===== src/rtl/seq_alu.sv =====
// seq_alu: registered, multi-cycle execute-stage ALU.
//
// Ops (ctrl): 1 ADD, 2 SUB, 4 MUL, 8 DIV, C AND, E OR, F ADD without flag update.
// ADD/SUB/logic ops finish in one cycle. MUL is shift-add and DIV is restoring
// division, each taking one bit per cycle over WIDTH cycles.
//
// Handshake: start is sampled only in IDLE. The op is accepted on a clock edge
// where state is IDLE and start=1. Operands and opcode are latched on that edge
// and ignored afterwards. busy is high while an iterative op runs. done is a
// one-cycle pulse, and out/r0/overflow_flag/err are valid from the done cycle
// until the next done. A start that arrives while busy or in the done cycle is
// dropped, not queued.
//
// Ports:
//   clk, reset (async, active-low)
//   start, ctrl[3:0], in1/in2[WIDTH-1:0] (signed)   - request
//   busy, done                                      - status
//   out, r0 [WIDTH-1:0], overflow_flag, err         - results
//   dbg_state[1:0]                                  - FSM state (0 IDLE, 1 ITER, 2 FIN)
//   zero_flag, neg_flag                             - only with SEQ_ALU_STATUS_EN
//
// Optional feature macro: SEQ_ALU_STATUS_EN adds the registered zero/negative
// flags of out.
module seq_alu #(
  parameter int WIDTH = 16,
  parameter int CNT_W = $clog2(WIDTH) + 1
) (
  input  logic             clk,
  input  logic             reset,
  input  logic             start,
  input  logic [3:0]       ctrl,
  input  logic [WIDTH-1:0] in1,
  input  logic [WIDTH-1:0] in2,
  output logic             busy,
  output logic             done,
  output logic [WIDTH-1:0] out,
  output logic [WIDTH-1:0] r0,
  output logic             overflow_flag,
  output logic [1:0]       dbg_state,
  output logic             err
`ifdef SEQ_ALU_STATUS_EN
  ,
  output logic             zero_flag,
  output logic             neg_flag
`endif
);

  localparam logic [3:0] OP_ADD  = 4'h1;
  localparam logic [3:0] OP_SUB  = 4'h2;
  localparam logic [3:0] OP_MUL  = 4'h4;
  localparam logic [3:0] OP_DIV  = 4'h8;
  localparam logic [3:0] OP_AND  = 4'hC;
  localparam logic [3:0] OP_OR   = 4'hE;
  localparam logic [3:0] OP_ADDF = 4'hF;

  typedef enum logic [1:0] {S_IDLE = 2'd0, S_ITER = 2'd1, S_FIN = 2'd2} state_e;

  state_e             state_q, state_d;
  logic [3:0]         op_q, op_d;
  logic [CNT_W-1:0]   cnt_q, cnt_d;
  logic [WIDTH-1:0]   mag_q, mag_d;   // multiplicand or divisor magnitude
  logic [WIDTH-1:0]   hi_q, hi_d;     // partial product high half / partial remainder
  logic [WIDTH-1:0]   lo_q, lo_d;     // multiplier bits / dividend bits becoming quotient
  logic               qneg_q, qneg_d; // product or quotient is negative
  logic               rneg_q, rneg_d; // remainder is negative (sign of in1)
  logic [WIDTH-1:0]   out_q, out_d;
  logic [WIDTH-1:0]   r0_q, r0_d;
  logic               ovf_q, ovf_d;
  logic               err_q, err_d;

  // ---------------- FSM: state register ----------------
  always_ff @(posedge clk or negedge reset) begin
    if (!reset) state_q <= S_IDLE;
    else        state_q <= state_d;
  end

  // ---------------- FSM: next state ----------------
  always_comb begin
    state_d = state_q;
    case (state_q)
      S_IDLE: if (start) begin
        if (ctrl == OP_MUL || (ctrl == OP_DIV && in2 != '0)) state_d = S_ITER;
        else                                                 state_d = S_FIN;
      end
      S_ITER: if (cnt_q == CNT_W'(1)) state_d = S_FIN;
      S_FIN:  state_d = S_IDLE;
      default: state_d = S_IDLE;
    endcase
  end

  // ---------------- FSM: outputs ----------------
  always_comb begin
    busy      = (state_q == S_ITER);
    done      = (state_q == S_FIN);
    dbg_state = state_q;
  end

  // ---------------- single-cycle datapath ----------------
  logic             sa, sb;
  logic [WIDTH-1:0] mag_a, mag_b, sum, diff;
  logic             add_ovf, sub_ovf;
  always_comb begin
    sa      = in1[WIDTH-1];
    sb      = in2[WIDTH-1];
    // Unsigned magnitudes; the most negative value maps to 2^(WIDTH-1), which still fits.
    mag_a   = sa ? -in1 : in1;
    mag_b   = sb ? -in2 : in2;
    sum     = in1 + in2;
    diff    = in1 - in2;
    add_ovf = (sa == sb) && (sum[WIDTH-1] != sa);
    sub_ovf = (sa != sb) && (diff[WIDTH-1] != sa);
  end

  // ---------------- iterative step ----------------
  logic [WIDTH:0]     mul_sum, rem_sh, rem_sub;
  logic               rem_ge;
  logic [WIDTH-1:0]   step_hi, step_lo;
  logic [2*WIDTH-1:0] prod_mag, prod_s;
  logic [WIDTH-1:0]   fin_out, fin_r0, quo_s, rem_s;
  logic               fin_ovf;
  always_comb begin
    // MUL: conditional add then shift the {carry,hi,lo} pair right by one.
    mul_sum = {1'b0, hi_q} + (lo_q[0] ? {1'b0, mag_q} : '0);
    // DIV: shift next dividend bit into the remainder, subtract divisor if it fits.
    rem_sh  = {hi_q, lo_q[WIDTH-1]};
    rem_ge  = (rem_sh >= {1'b0, mag_q});
    rem_sub = rem_sh - {1'b0, mag_q};
    if (op_q == OP_MUL) begin
      step_hi = mul_sum[WIDTH:1];
      step_lo = {mul_sum[0], lo_q[WIDTH-1:1]};
    end else begin
      step_hi = rem_ge ? rem_sub[WIDTH-1:0] : rem_sh[WIDTH-1:0];
      step_lo = {lo_q[WIDTH-2:0], rem_ge};
    end
    // Sign correction of the final step's result.
    prod_mag = {step_hi, step_lo};
    prod_s   = qneg_q ? -prod_mag : prod_mag;
    quo_s    = qneg_q ? -step_lo : step_lo;
    rem_s    = rneg_q ? -step_hi : step_hi;
    if (op_q == OP_MUL) begin
      fin_out = prod_s[WIDTH-1:0];
      fin_r0  = prod_s[2*WIDTH-1:WIDTH];
      fin_ovf = (fin_r0 != {WIDTH{fin_out[WIDTH-1]}});
    end else begin
      fin_out = quo_s;
      fin_r0  = rem_s;
      // Only MIN / -1 yields a positive quotient magnitude of 2^(WIDTH-1).
      fin_ovf = step_lo[WIDTH-1] & ~qneg_q;
    end
  end

  // ---------------- datapath next state ----------------
  always_comb begin
    op_d   = op_q;
    cnt_d  = cnt_q;
    mag_d  = mag_q;
    hi_d   = hi_q;
    lo_d   = lo_q;
    qneg_d = qneg_q;
    rneg_d = rneg_q;
    out_d  = out_q;
    r0_d   = r0_q;
    ovf_d  = ovf_q;
    err_d  = err_q;
    if (state_q == S_IDLE && start) begin
      op_d = ctrl;
      case (ctrl)
        OP_ADD:  begin out_d = sum;  r0_d = '0; ovf_d = add_ovf; err_d = 1'b0; end
        OP_ADDF: begin out_d = sum;  r0_d = '0;                  err_d = 1'b0; end
        OP_SUB:  begin out_d = diff; r0_d = '0; ovf_d = sub_ovf; err_d = 1'b0; end
        OP_AND:  begin out_d = in1 & in2; r0_d = '0; ovf_d = 1'b0; err_d = 1'b0; end
        OP_OR:   begin out_d = in1 | in2; r0_d = '0; ovf_d = 1'b0; err_d = 1'b0; end
        OP_MUL: begin
          mag_d  = mag_a;
          hi_d   = '0;
          lo_d   = mag_b;
          qneg_d = sa ^ sb;
          cnt_d  = CNT_W'(WIDTH);
        end
        OP_DIV: begin
          if (in2 == '0) begin
            out_d = '1; r0_d = in1; ovf_d = 1'b0; err_d = 1'b1;
          end else begin
            mag_d  = mag_b;
            hi_d   = '0;
            lo_d   = mag_a;
            qneg_d = sa ^ sb;
            rneg_d = sa;
            cnt_d  = CNT_W'(WIDTH);
          end
        end
        default: err_d = 1'b1; // illegal opcode: results keep their values
      endcase
    end else if (state_q == S_ITER) begin
      hi_d  = step_hi;
      lo_d  = step_lo;
      cnt_d = cnt_q - CNT_W'(1);
      if (cnt_q == CNT_W'(1)) begin
        out_d = fin_out;
        r0_d  = fin_r0;
        ovf_d = fin_ovf;
        err_d = 1'b0;
      end
    end
  end

  always_ff @(posedge clk or negedge reset) begin
    if (!reset) begin
      op_q   <= '0;
      cnt_q  <= '0;
      mag_q  <= '0;
      hi_q   <= '0;
      lo_q   <= '0;
      qneg_q <= 1'b0;
      rneg_q <= 1'b0;
      out_q  <= '0;
      r0_q   <= '0;
      ovf_q  <= 1'b0;
      err_q  <= 1'b0;
    end else begin
      op_q   <= op_d;
      cnt_q  <= cnt_d;
      mag_q  <= mag_d;
      hi_q   <= hi_d;
      lo_q   <= lo_d;
      qneg_q <= qneg_d;
      rneg_q <= rneg_d;
      out_q  <= out_d;
      r0_q   <= r0_d;
      ovf_q  <= ovf_d;
      err_q  <= err_d;
    end
  end

  assign out           = out_q;
  assign r0            = r0_q;
  assign overflow_flag = ovf_q;
  assign err           = err_q;

`ifdef SEQ_ALU_STATUS_EN
  logic zero_q, zero_d, negf_q, negf_d;
  logic legal_start;
  always_comb begin
    // Flags follow out on every legal completion; illegal opcodes leave them alone.
    legal_start = 1'b0;
    case (ctrl)
      OP_ADD, OP_SUB, OP_MUL, OP_DIV, OP_AND, OP_OR, OP_ADDF: legal_start = 1'b1;
      default: legal_start = 1'b0;
    endcase
    zero_d = zero_q;
    negf_d = negf_q;
    if ((state_q == S_IDLE && start && legal_start && state_d == S_FIN) ||
        (state_q == S_ITER && cnt_q == CNT_W'(1))) begin
      zero_d = (out_d == '0);
      negf_d = out_d[WIDTH-1];
    end
  end

  always_ff @(posedge clk or negedge reset) begin
    if (!reset) begin
      zero_q <= 1'b0;
      negf_q <= 1'b0;
    end else begin
      zero_q <= zero_d;
      negf_q <= negf_d;
    end
  end

  assign zero_flag = zero_q;
  assign neg_flag  = negf_q;
`endif

endmodule


===== config.mk =====
export PLATFORM = ihp-sg13g2
export DESIGN_NAME = seq_alu
export DESIGN_NICKNAME = d
export VERILOG_FILES = /design/src/rtl/seq_alu.sv
export SDC_FILE = /design/constraint.sdc
export NUM_CORES = 1
export LEC_CHECK = 0
export BUFFER_PORTS_ARGS = -buffer_cell sg13g2_buf_2
export CAP_MARGIN = 0
export CORE_ASPECT_RATIO = 0.5
export CORE_MARGIN = 25
export CORE_UTILIZATION = 30
export CTS_BUF_LIST = sg13g2_buf_8
export CTS_CLUSTER_SIZE = 6
export DETAILED_ROUTE_END_ITERATION = 8
export RECOVER_POWER = 100
export SYNTH_ARGS = -nofsm -noshare
export SYNTH_HDL_FRONTEND = slang
export SYNTH_SLANG_ARGS = --single-unit

===== constraint.sdc =====
create_clock -name clk -period 6.3 [get_ports clk]
set_clock_uncertainty 0.05 [all_clocks]
set_input_delay 1.26 -clock clk [delete_from_list [all_inputs] [get_ports clk]]
set_output_delay 1.26 -clock clk [all_outputs]
set_load 0.005 [all_outputs]

==> results.yml, run 1 <==
outcome:
  run_status: "complete, but fails checks"
  violations: "fanout limit"
yosys:
  ys_seq_area_share_pct: 22.78
  yosysMostFrequentCell: "nand2_1"
  yosys.cell_types.count: 37
  synth_top_area_share_pct: 22.78
  synth-main-ff-cell: "dfrbpq_1"
  ys_seq_elements: 95
  syn_inst: 1707
  synthTopCellsByArea: "dfrbpq_1, o21ai_1, nand2_1"
  yosys.area.top_type: "dfrbpq_1"
  yosysWarnings: 1
  synth.avg_cell_area_um2: 11.97
  syn-cell-area_mm2: 0.02043
  syn_nets: 1746
  synth_top_cells_by_count: "nand2_1, o21ai_1, buf_1"
placement:
  post-dp-hpwl_mm: 41.40
  gp_congestion: 0.5395
  placed_cell_area_mm2: 0.02021
  place_ws_ps: 2223
  io_buffers: 76
timing:
  hold_viol: 0
  relSlewSlack_pct: 76.44
  setup_viol: 0
  final_max_slew_viol_count: 0
  min_period_ps: 4302
  worst_slack_ps: 1998
  drv_fanout: 1
  fmax_mhz: 232.5
  rsz0062_at_grt: "false"
  tightest_slew_ps: 590.7
  timing.hold.ws_ps: 230.4
  setup-tns-final_ps: 0
  fin_crit_sh_pct: 68.28
floorplanning:
  die_w_um: 419.0
  dieHeight_um: 234.5
  rows: 48
  dieArea_mm2: 0.09827
  core-area_mm2: 0.06680
  initial_core_util_pct: 30.58
  pin_count: 77
  n_tap_cell: 0
power_and_ir_drop:
  power_frac_comb_pct: 60.2
  power_w: 0.004317
  switching_share_pct: 45.18
  powerDensity_mw_per_mm2: 210.4
  clock_power_share_pct: 8.3
  vdd_ir_drop_max_uv: 5409
  intPower_w: 0.002364
  seq_power_share_pct: 31.6
  power.switching_w: 0.001950
  p_leak_nw: 2948
cells_and_area:
  layout.nets: 1762
  drive_above_1_share_pct: 3.484
  syn2layout_area_growth_pct: 0.4350
  fillCellCount: 4639
  finalInstanceArea_mm2: 0.02052
  antenna_cells: 0
detailed_routing:
  post_drt_wl_per_cell_um: 28.94
  routed_wl_mm: 49.84
  dr.pass1.iters: 5
  drt_iter0_markers: 866
  drcViolationCount: 0
  vias_per_cell: 6.887
  vias: 11859
  drtAntennaViolNets: 0
clock_network:
  cts_resized: 0
  postCtsSetupBuffers: 0
  clkSinkCount: 95
  clk_path_buf_depth: 2
  cts_tree: "built"
  hold_buffers: 0
  cts_max_level: 4
  clk_latency_ps: 240
  cts_buffers: 17
  clk_pin_slew_ps: 30
  cts-root-buf: "buf_8"
setup_path:
  crit_path_start_kind: "register"
  crit_family: "simple AND/OR/NAND/NOR gates"
  cp_slowest_cell: "nor4_1"
  crit_arrival_ps: 4370
  cp.required_ps: 6370
  worstPathMaxFanout: 8
  cp-end-kind: "register"
  critPathKind: "register to register"
  path_cells: "nor2b_1 -> a221oi_1 -> a22oi_1 -> a221oi_1 -> nor4_1 -> or3_1 -> buf_1 -> nor2_1 -> xnor2_1 -> a21oi_1 -> nor4_1 -> nand2_1 -> nor4_2 -> a21oi_2 -> xnor2_1 -> and4_1 -> o21ai_1 -> and3_1"
  cpPeakStageDelay_ps: 530
  critPathBufInv: 1
job:
  maxCapViolations: 0
grt:
  gr-usage-all-layers_pct: 6.446
  antenna_found_initial: 0
  grt_pass1_vias: 11167
  grt_max_degree: 17
  grt_pass1_wl_mm: 76.49
  gr-total-overflow: 0
worst_hold_path:
  hp-class: "register to register"
-- worst paths after layout --
| kind | from | to | slack (ps) | depth (start not counted) |
|---|---|---|---|---|
| hold reg to reg | out[14] | out[14] | 230 | 2 |
| max in group asynchronous | reset | out[13] | 3650 | 6 |
| min in group asynchronous | reset | r0[1] | 1240 | 1 |
| setup reg to reg | mag_q[0] | overflow_flag | 2000 | 18 |
| setup / recovery | mag_q[0] | overflow_flag | 2000 | 18 |
| hold / removal | out[14] | out[14] | 230 | 2 |
-- logic make-up (layout without fill, tap and decap cells) --
group | count (synthesis) | after routing | synth area share, %
xor gates and xnor gates | 141 | 141 | 10.02
AOI/OAI and AO/OA | 422 | 422 | 20.93
and+or+nand+nor | 712 | 712 | 30.38
muxes | 51 | 51 | 4.628
buffers and inverters | 286 | 301 | 11.26
DFF | 95 | 95 | 22.78
-- metal layers --
layer   global-route usage (%)  routed length (µm)  up-vias
Metal1                       -                   -     5913
Metal2                   15.76               24890     5563
Metal3                   10.39               22390      381
Metal4                  0.2282                2534        2
Metal5                       0                  19        -
-- cells in the final DEF, fill, tap and decap left out, types with 5 or more instances in the layout --
master,instances
a21o_1,32
a21oi_1,109
a221oi_1,40
a22oi_1,51
and2_1,38
and3_1,11
and4_1,13
buf_1,190
buf_2,34
buf_8,17
dfrbpq_1,95
inv_1,60
mux2_1,50
nand2_1,203
nand2b_1,48
nand3_1,77
nand3b_1,6
nand4_1,23
nor2_1,137
nor2b_1,35
nor3_1,54
nor4_1,30
o21ai_1,186
or2_1,16
or3_1,11
or4_1,5
xnor2_1,98
xor2_1,43
-- layout make-up --
cell class / count / area [µm²] / share of cell area (%)
Sequential cell: 95 / 4654 / 22.68
Multi-Input combinational cell: 1326 / 13450 / 65.55
Clock buffer: 17 / 401.0 / 1.954
Inverter: 59 / 321.1 / 1.565
Timing Repair Buffer: 224 / 1687 / 8.224
Clock inverter: 1 / 5.443 / 0.02653
-- per-stage QoR --
| stage | cells | util, % |
|---|---|---|
| floorplan | 1707 | - |
| CTS | 1722 | 30.87 |
| global route | 1722 | 30.71 |
| global placement | 1704 | 30.26 |
| detailed placement | 1704 | 30.26 |
| finish | 1722 | 30.71 |
-- worst reg2reg max path: cells and delay by family, from the launching register on --
kind / cells / stage delay (ps)
XOR/XNOR: 2 / 230
flip-flops: 1 / 250
buffers and inverters: 1 / 230
AO/OA/AOI/OAI: 6 / 1110
AND/OR/NAND/NOR: 9 / 2310
-- registers in the layout, summed over array words and instances, names as in the netlist --
name	cells
cnt_q	5
err	1
mag_q	16
r0	16
lo_q	16
qneg_q	1
rneg_q	1
out	16
op_q	4
dbg_state	2
overflow_flag	1
hi_q	16
-- power groups by stage --
stage               logic, W  registers (W)  clock network, W
finish               0.00260        0.00136          0.000357
global route         0.00286        0.00139          0.000378
CTS                  0.00260        0.00136          0.000357
detailed placement   0.00259        0.00137                 0
global placement     0.00258        0.00137                 0
floorplan            0.00221        0.00126                 0
Power figures use the tool's default switching activity.
==> run 2, diff against run 1 <==
ABC_AREA = 1   (was not set)
clock period = 4.25 ns   (was 6.3 ns; I/O delays follow)
==> results.yml, run 2 <==
timing:
  final_max_slew_viol_count: 0
  fmax_mhz: 262.0
  setup_viol: 0
  setup-tns-final_ps: 0
  relSlewSlack_pct: 78.23
  hold_viol: 0
  fin_crit_sh_pct: 89.79
  drv_fanout: 1
  timing.hold.ws_ps: 239.3
  min_period_ps: 3816
  tightest_slew_ps: 545.9
  rsz0062_at_grt: "false"
floorplanning:
  rows: 44
  die_w_um: 385.9
  core-area_mm2: 0.05572
  dieHeight_um: 218.0
  pin_count: 77
  initial_core_util_pct: 30.38
  dieArea_mm2: 0.08412
  n_tap_cell: 0
setup_path:
  worstPathMaxFanout: 8
  crit_path_start_kind: "register"
  cp-end-kind: "register"
  cp.required_ps: 4320
  cp_slowest_cell: "dfrbpq_1"
  crit_arrival_ps: 3890
  cpPeakStageDelay_ps: 230
  crit_path_frequent_cell: "nand2_2"
  r2r-start: "mag_q[0]"
  critPathKind: "register to register"
  worstSetupStartpoint: "mag_q[0]"
yosys:
  yosys.cell_types.count: 34
  ys_seq_elements: 95
  yosys.area.top_type: "dfrbpq_1"
  syn_inst: 1512
  synth-main-ff-cell: "dfrbpq_1"
  synth.avg_cell_area_um2: 11.20
  ys_seq_area_share_pct: 27.49
  yosysWarnings: 1
  synth_top_area_share_pct: 27.49
  syn_nets: 1551
  synthTopCellsByArea: "dfrbpq_1, nand2_1, o21ai_1"
  synth_top_cells_by_count: "nand2_1, inv_1, nor2_1, o21ai_1, a21oi_1"
  syn-cell-area_mm2: 0.01693
  yosysMostFrequentCell: "nand2_1"
job:
  maxCapViolations: 0
cells_and_area:
  antenna_cells: 0
  fillCellCount: 3862
  syn2layout_area_growth_pct: 6.388
  layout.nets: 1667
  drive_above_1_share_pct: 6.699
  regArea_mm2: 0.004654
  layout_commonest_cell: "nand2_1"
  finalNonFillerCells: 1627
  finalInstanceArea_mm2: 0.01801
  multi_input_area_mm2: 0.01054
  layout_common_cells: "nand2_1, inv_1, nor2_1, o21ai_1, a21oi_1"
clock_network:
  hold_buffers: 0
  cts_max_level: 4
  cts_tree: "built"
  clk_latency_ps: 240
  clkSinkCount: 95
  cts_resized: 0
  cts-root-buf: "buf_8"
  clk_path_buf_depth: 2
  postCtsSetupBuffers: 0
  cts_buffers: 17
  clk_pin_slew_ps: 30
detailed_routing:
  drt_iter0_markers: 680
  routed_wl_mm: 44.30
  dr.pass1.iters: 5
  drtAntennaViolNets: 0
  drcViolationCount: 0
  vias_per_cell: 6.374
  vias: 10371
  post_drt_wl_per_cell_um: 27.23
grt:
  grt_pass1_wl_mm: 67.06
  gr-usage-all-layers_pct: 6.768
  gr-total-overflow: 0
  grt_pass1_vias: 9966
  grt_max_degree: 17
  antenna_found_initial: 0
power_and_ir_drop:
  vdd_ir_drop_max_uv: 11610
  p_leak_nw: 2399
  powerDensity_mw_per_mm2: 301.0
  power_w: 0.005421
placement:
  post-dp-hpwl_mm: 37.11
  placed_cell_area_mm2: 0.01769
  gp_congestion: 0.4997
  io_buffers: 76
  dp_cells: 1609
outcome:
  violations: "fanout limit"
  run_status: "complete, but fails checks"
worst_hold_path:
  hp-start: "out[15]"
  hp-class: "register to register"
## run 2: changes by cell type after synthesis, moves of 33 or more
cell and delta:
nand2_1 +46, xor2_1 -33, a21oi_1 +49, inv_1 +123
mux2_1 -47, buf_1 -91, buf_2 -36
## run 2: worst paths after layout
check	endpoint	slack, ps	cells past startpoint
max reg2reg	overflow_flag	430	40
min	out[15]	240	2
min reg2reg	out[15]	240	2
max in group asynchronous	err	2240	5
min in group asynchronous	mag_q[12]	920	1
max	overflow_flag	430	40
## run 2: final cells by class
class                      instances  share of cell area, %
timing repair buffer             178                  7.536
sequential                        95                  25.84
multi-input combinational       1147                  58.54
clock inverter                     1                0.03022
inverter                         189                  5.823
clock buffer                      17                  2.226
## run 2: report_power, final
group	switching, W	internal, W
Combinational	0.00190	0.00106
Clock	0.000237	0.000292
Sequential	0.000202	0.00174
## run 2: logic make-up (layout without fill, tap and decap cells)
group / Yosys count / in the layout / share of synthesized area (%)
flip-flops: 95 / 95 / 27.49
multiplexers: 3 / 3 / 0.3216
AO/OA/AOI/OAI: 400 / 400 / 22.89
XOR/XNOR: 81 / 81 / 6.946
AND/OR/NAND/NOR: 663 / 663 / 32.16
buffers and inverters: 270 / 385 / 10.19
## run 2: metal layers
layer	vias up	part of all wire, %	GRT usage [%]	wire length, µm
Metal4	5	5.5	0.2106	2419
Metal1	5259	-	-	-
Metal3	328	44	10.89	19650
Metal2	4779	50	16.55	22200
Metal5	-	0.070	0	31
## run 2: worst max-delay path: cells and delay by family, from the launching register on
kind	cells	cell delay [ps]
AND/OR/NAND/NOR	34	2780
AO/OA/AOI/OAI	2	260
buffers and inverters	3	240
flip-flops	1	230
XOR/XNOR	1	130
## run 2: per-stage QoR
step | util (%) | worst slack, ps
floorplan | - | 852.7
global placement | 31.74 | 413.7
detailed placement | 31.74 | 350.8
CTS | 32.47 | 495.0
global route | 32.32 | 62.71
finish | 32.32 | 433.8
==> run 3, diff against run 2 <==
PLACE_DENSITY = 0.48   (was not set)
==> results.yml, run 3 (synthesis results as in run 2) <==
grt:
  antenna_found_initial: 0
  grt_pass1_wl_mm: 73.45
  gr-usage-all-layers_pct: 7.501
  grt_max_degree: 17
  gr-total-overflow: 0
  grt_pass1_vias: 10313
setup_path:
  crit_path_start_kind: "primary input"
  cp_slowest_cell: "a221oi_1"
  cp.required_ps: 4330
  critPathBufInv: 3
  crit_family: "compound AO/OA/AOI/OAI gates"
  cp-end-kind: "register"
  crit_arrival_ps: 3980
  worstPathMaxFanout: 5
  critPathKind: "primary input to register"
  cpPeakStageDelay_ps: 240
  crit_path_frequent_cell: "a21oi_1"
timing:
  final_max_slew_viol_count: 0
  drv_fanout: 1
  rsz0062_at_grt: "false"
  hold_viol: 0
  fmax_mhz: 256.2
  setup-tns-final_ps: 0
  fin_crit_sh_pct: 91.85
  relSlewSlack_pct: 86.06
  setup_viol: 0
  min_period_ps: 3904
  tightest_slew_ps: 349.6
placement:
  io_buffers: 76
  post-dp-hpwl_mm: 41.07
  gp_congestion: 0.4947
clock_network:
  cts-root-buf: "buf_8"
  cts_buffers: 17
  cts_tree: "built"
  clk_path_buf_depth: 2
  clk_latency_ps: 240
  cts_max_level: 4
  clkSinkCount: 95
  hold_buffers: 0
  clk_pin_slew_ps: 40
floorplanning:
  n_tap_cell: 0
  core-area_mm2: 0.05572
  dieArea_mm2: 0.08412
  rows: 44
  die_w_um: 385.9
  initial_core_util_pct: 30.38
  pin_count: 77
  dieHeight_um: 218.0
cells_and_area:
  syn2layout_area_growth_pct: 6.945
  multi_input_area_mm2: 0.01055
  antenna_cells: 0
  fillCellCount: 3925
  drive_above_1_share_pct: 6.907
  layout_commonest_cell: "nand2_1"
  regArea_mm2: 0.004654
  layout.nets: 1676
  layout_common_cells: "nand2_1, inv_1, nor2_1, o21ai_1, a21oi_1"
detailed_routing:
  dr.pass1.iters: 5
  post_drt_wl_per_cell_um: 29.86
  drcViolationCount: 0
  vias: 10237
  vias_per_cell: 6.257
  routed_wl_mm: 48.86
  drt_iter0_markers: 589
  drtAntennaViolNets: 0
power_and_ir_drop:
  power_w: 0.005528
  powerDensity_mw_per_mm2: 305.4
  vdd_ir_drop_max_uv: 27230
  p_leak_nw: 2384
outcome:
  violations: "fanout limit"
  run_status: "complete, but fails checks"
job:
  maxCapViolations: 0
worst_hold_path:
  hp-class: "register to register"
==> run 3: cell type report <==
cell class | instances | area share [%]
multi-input cells | 1147 | 58.30
flip-flops and latches | 95 | 25.71
repair buffers | 187 | 7.968
inverters | 189 | 5.783
clock buffers | 17 | 2.215
clock inverters | 1 | 0.03007
==> run 3: worst register-to-register path: cells and delay by family, from the launching register on <==
family	cells	stage delay, ps
AND/OR/NAND/NOR	33	2680
flip-flops	1	330
AO/OA/AOI/OAI	2	280
buffers and inverters	2	250
XOR/XNOR	1	130
==> run 3: layer usage <==
| layer | GRT usage (%) | routed length, µm | vias up |
|---|---|---|---|
| Metal5 | 0 | 19 | - |
| Metal4 | 0.1153 | 1326 | 2 |
| Metal3 | 13.48 | 23680 | 230 |
| Metal2 | 16.69 | 23830 | 4724 |
| Metal1 | - | - | 5281 |
==> run 3: repair_timing <==
| action | CTS | global route |
|---|---|---|
| setup buffers | 0 | 5 |
| setup endpoints to repair | 0 | 1 |
| gates resized for setup | 0 | 1 |
==> run 3: power breakdown <==
group          internal [W]  switching [W]  total [W]
sequential          0.00174       0.000203    0.00194
combinational       0.00109        0.00197    0.00306
clock              0.000292       0.000237   0.000531
total               0.00311        0.00241    0.00553
==> run 3: per-stage QoR <==
| stage | cells | hold WS (ps) | utilization (%) | setup WS [ps] | area [µm²] |
|---|---|---|---|---|---|
| 2_1_floorplan | 1512 | 217.9 | - | 852.7 | 16930 |
| 5_1_grt | 1636 | 254.0 | 32.49 | 14.36 | 18100 |
| 6_report | 1636 | 237.2 | 32.49 | 346.2 | 18100 |
| 3_5_place_dp | 1613 | 233.1 | 31.79 | 157.4 | 17720 |
| 3_3_place_gp | 1613 | 230.8 | 31.79 | 185.7 | 17720 |
| 4_1_cts | 1631 | 243.2 | 32.52 | 322.3 | 18120 |
==> run 3: path summary, 6_finish.rpt <==
check | end | cells after the start | slack [ps] | start
max | overflow_flag | 28 | 350 | in1[1]
min | out[12] | 2 | 240 | out[12]
max reg2reg | overflow_flag | 38 | 420 | lo_q[0]
min reg2reg | out[12] | 2 | 240 | out[12]
max in group asynchronous | lo_q[2] | 4 | 2350 | reset
min in group asynchronous | hi_q[10] | 1 | 1020 | reset
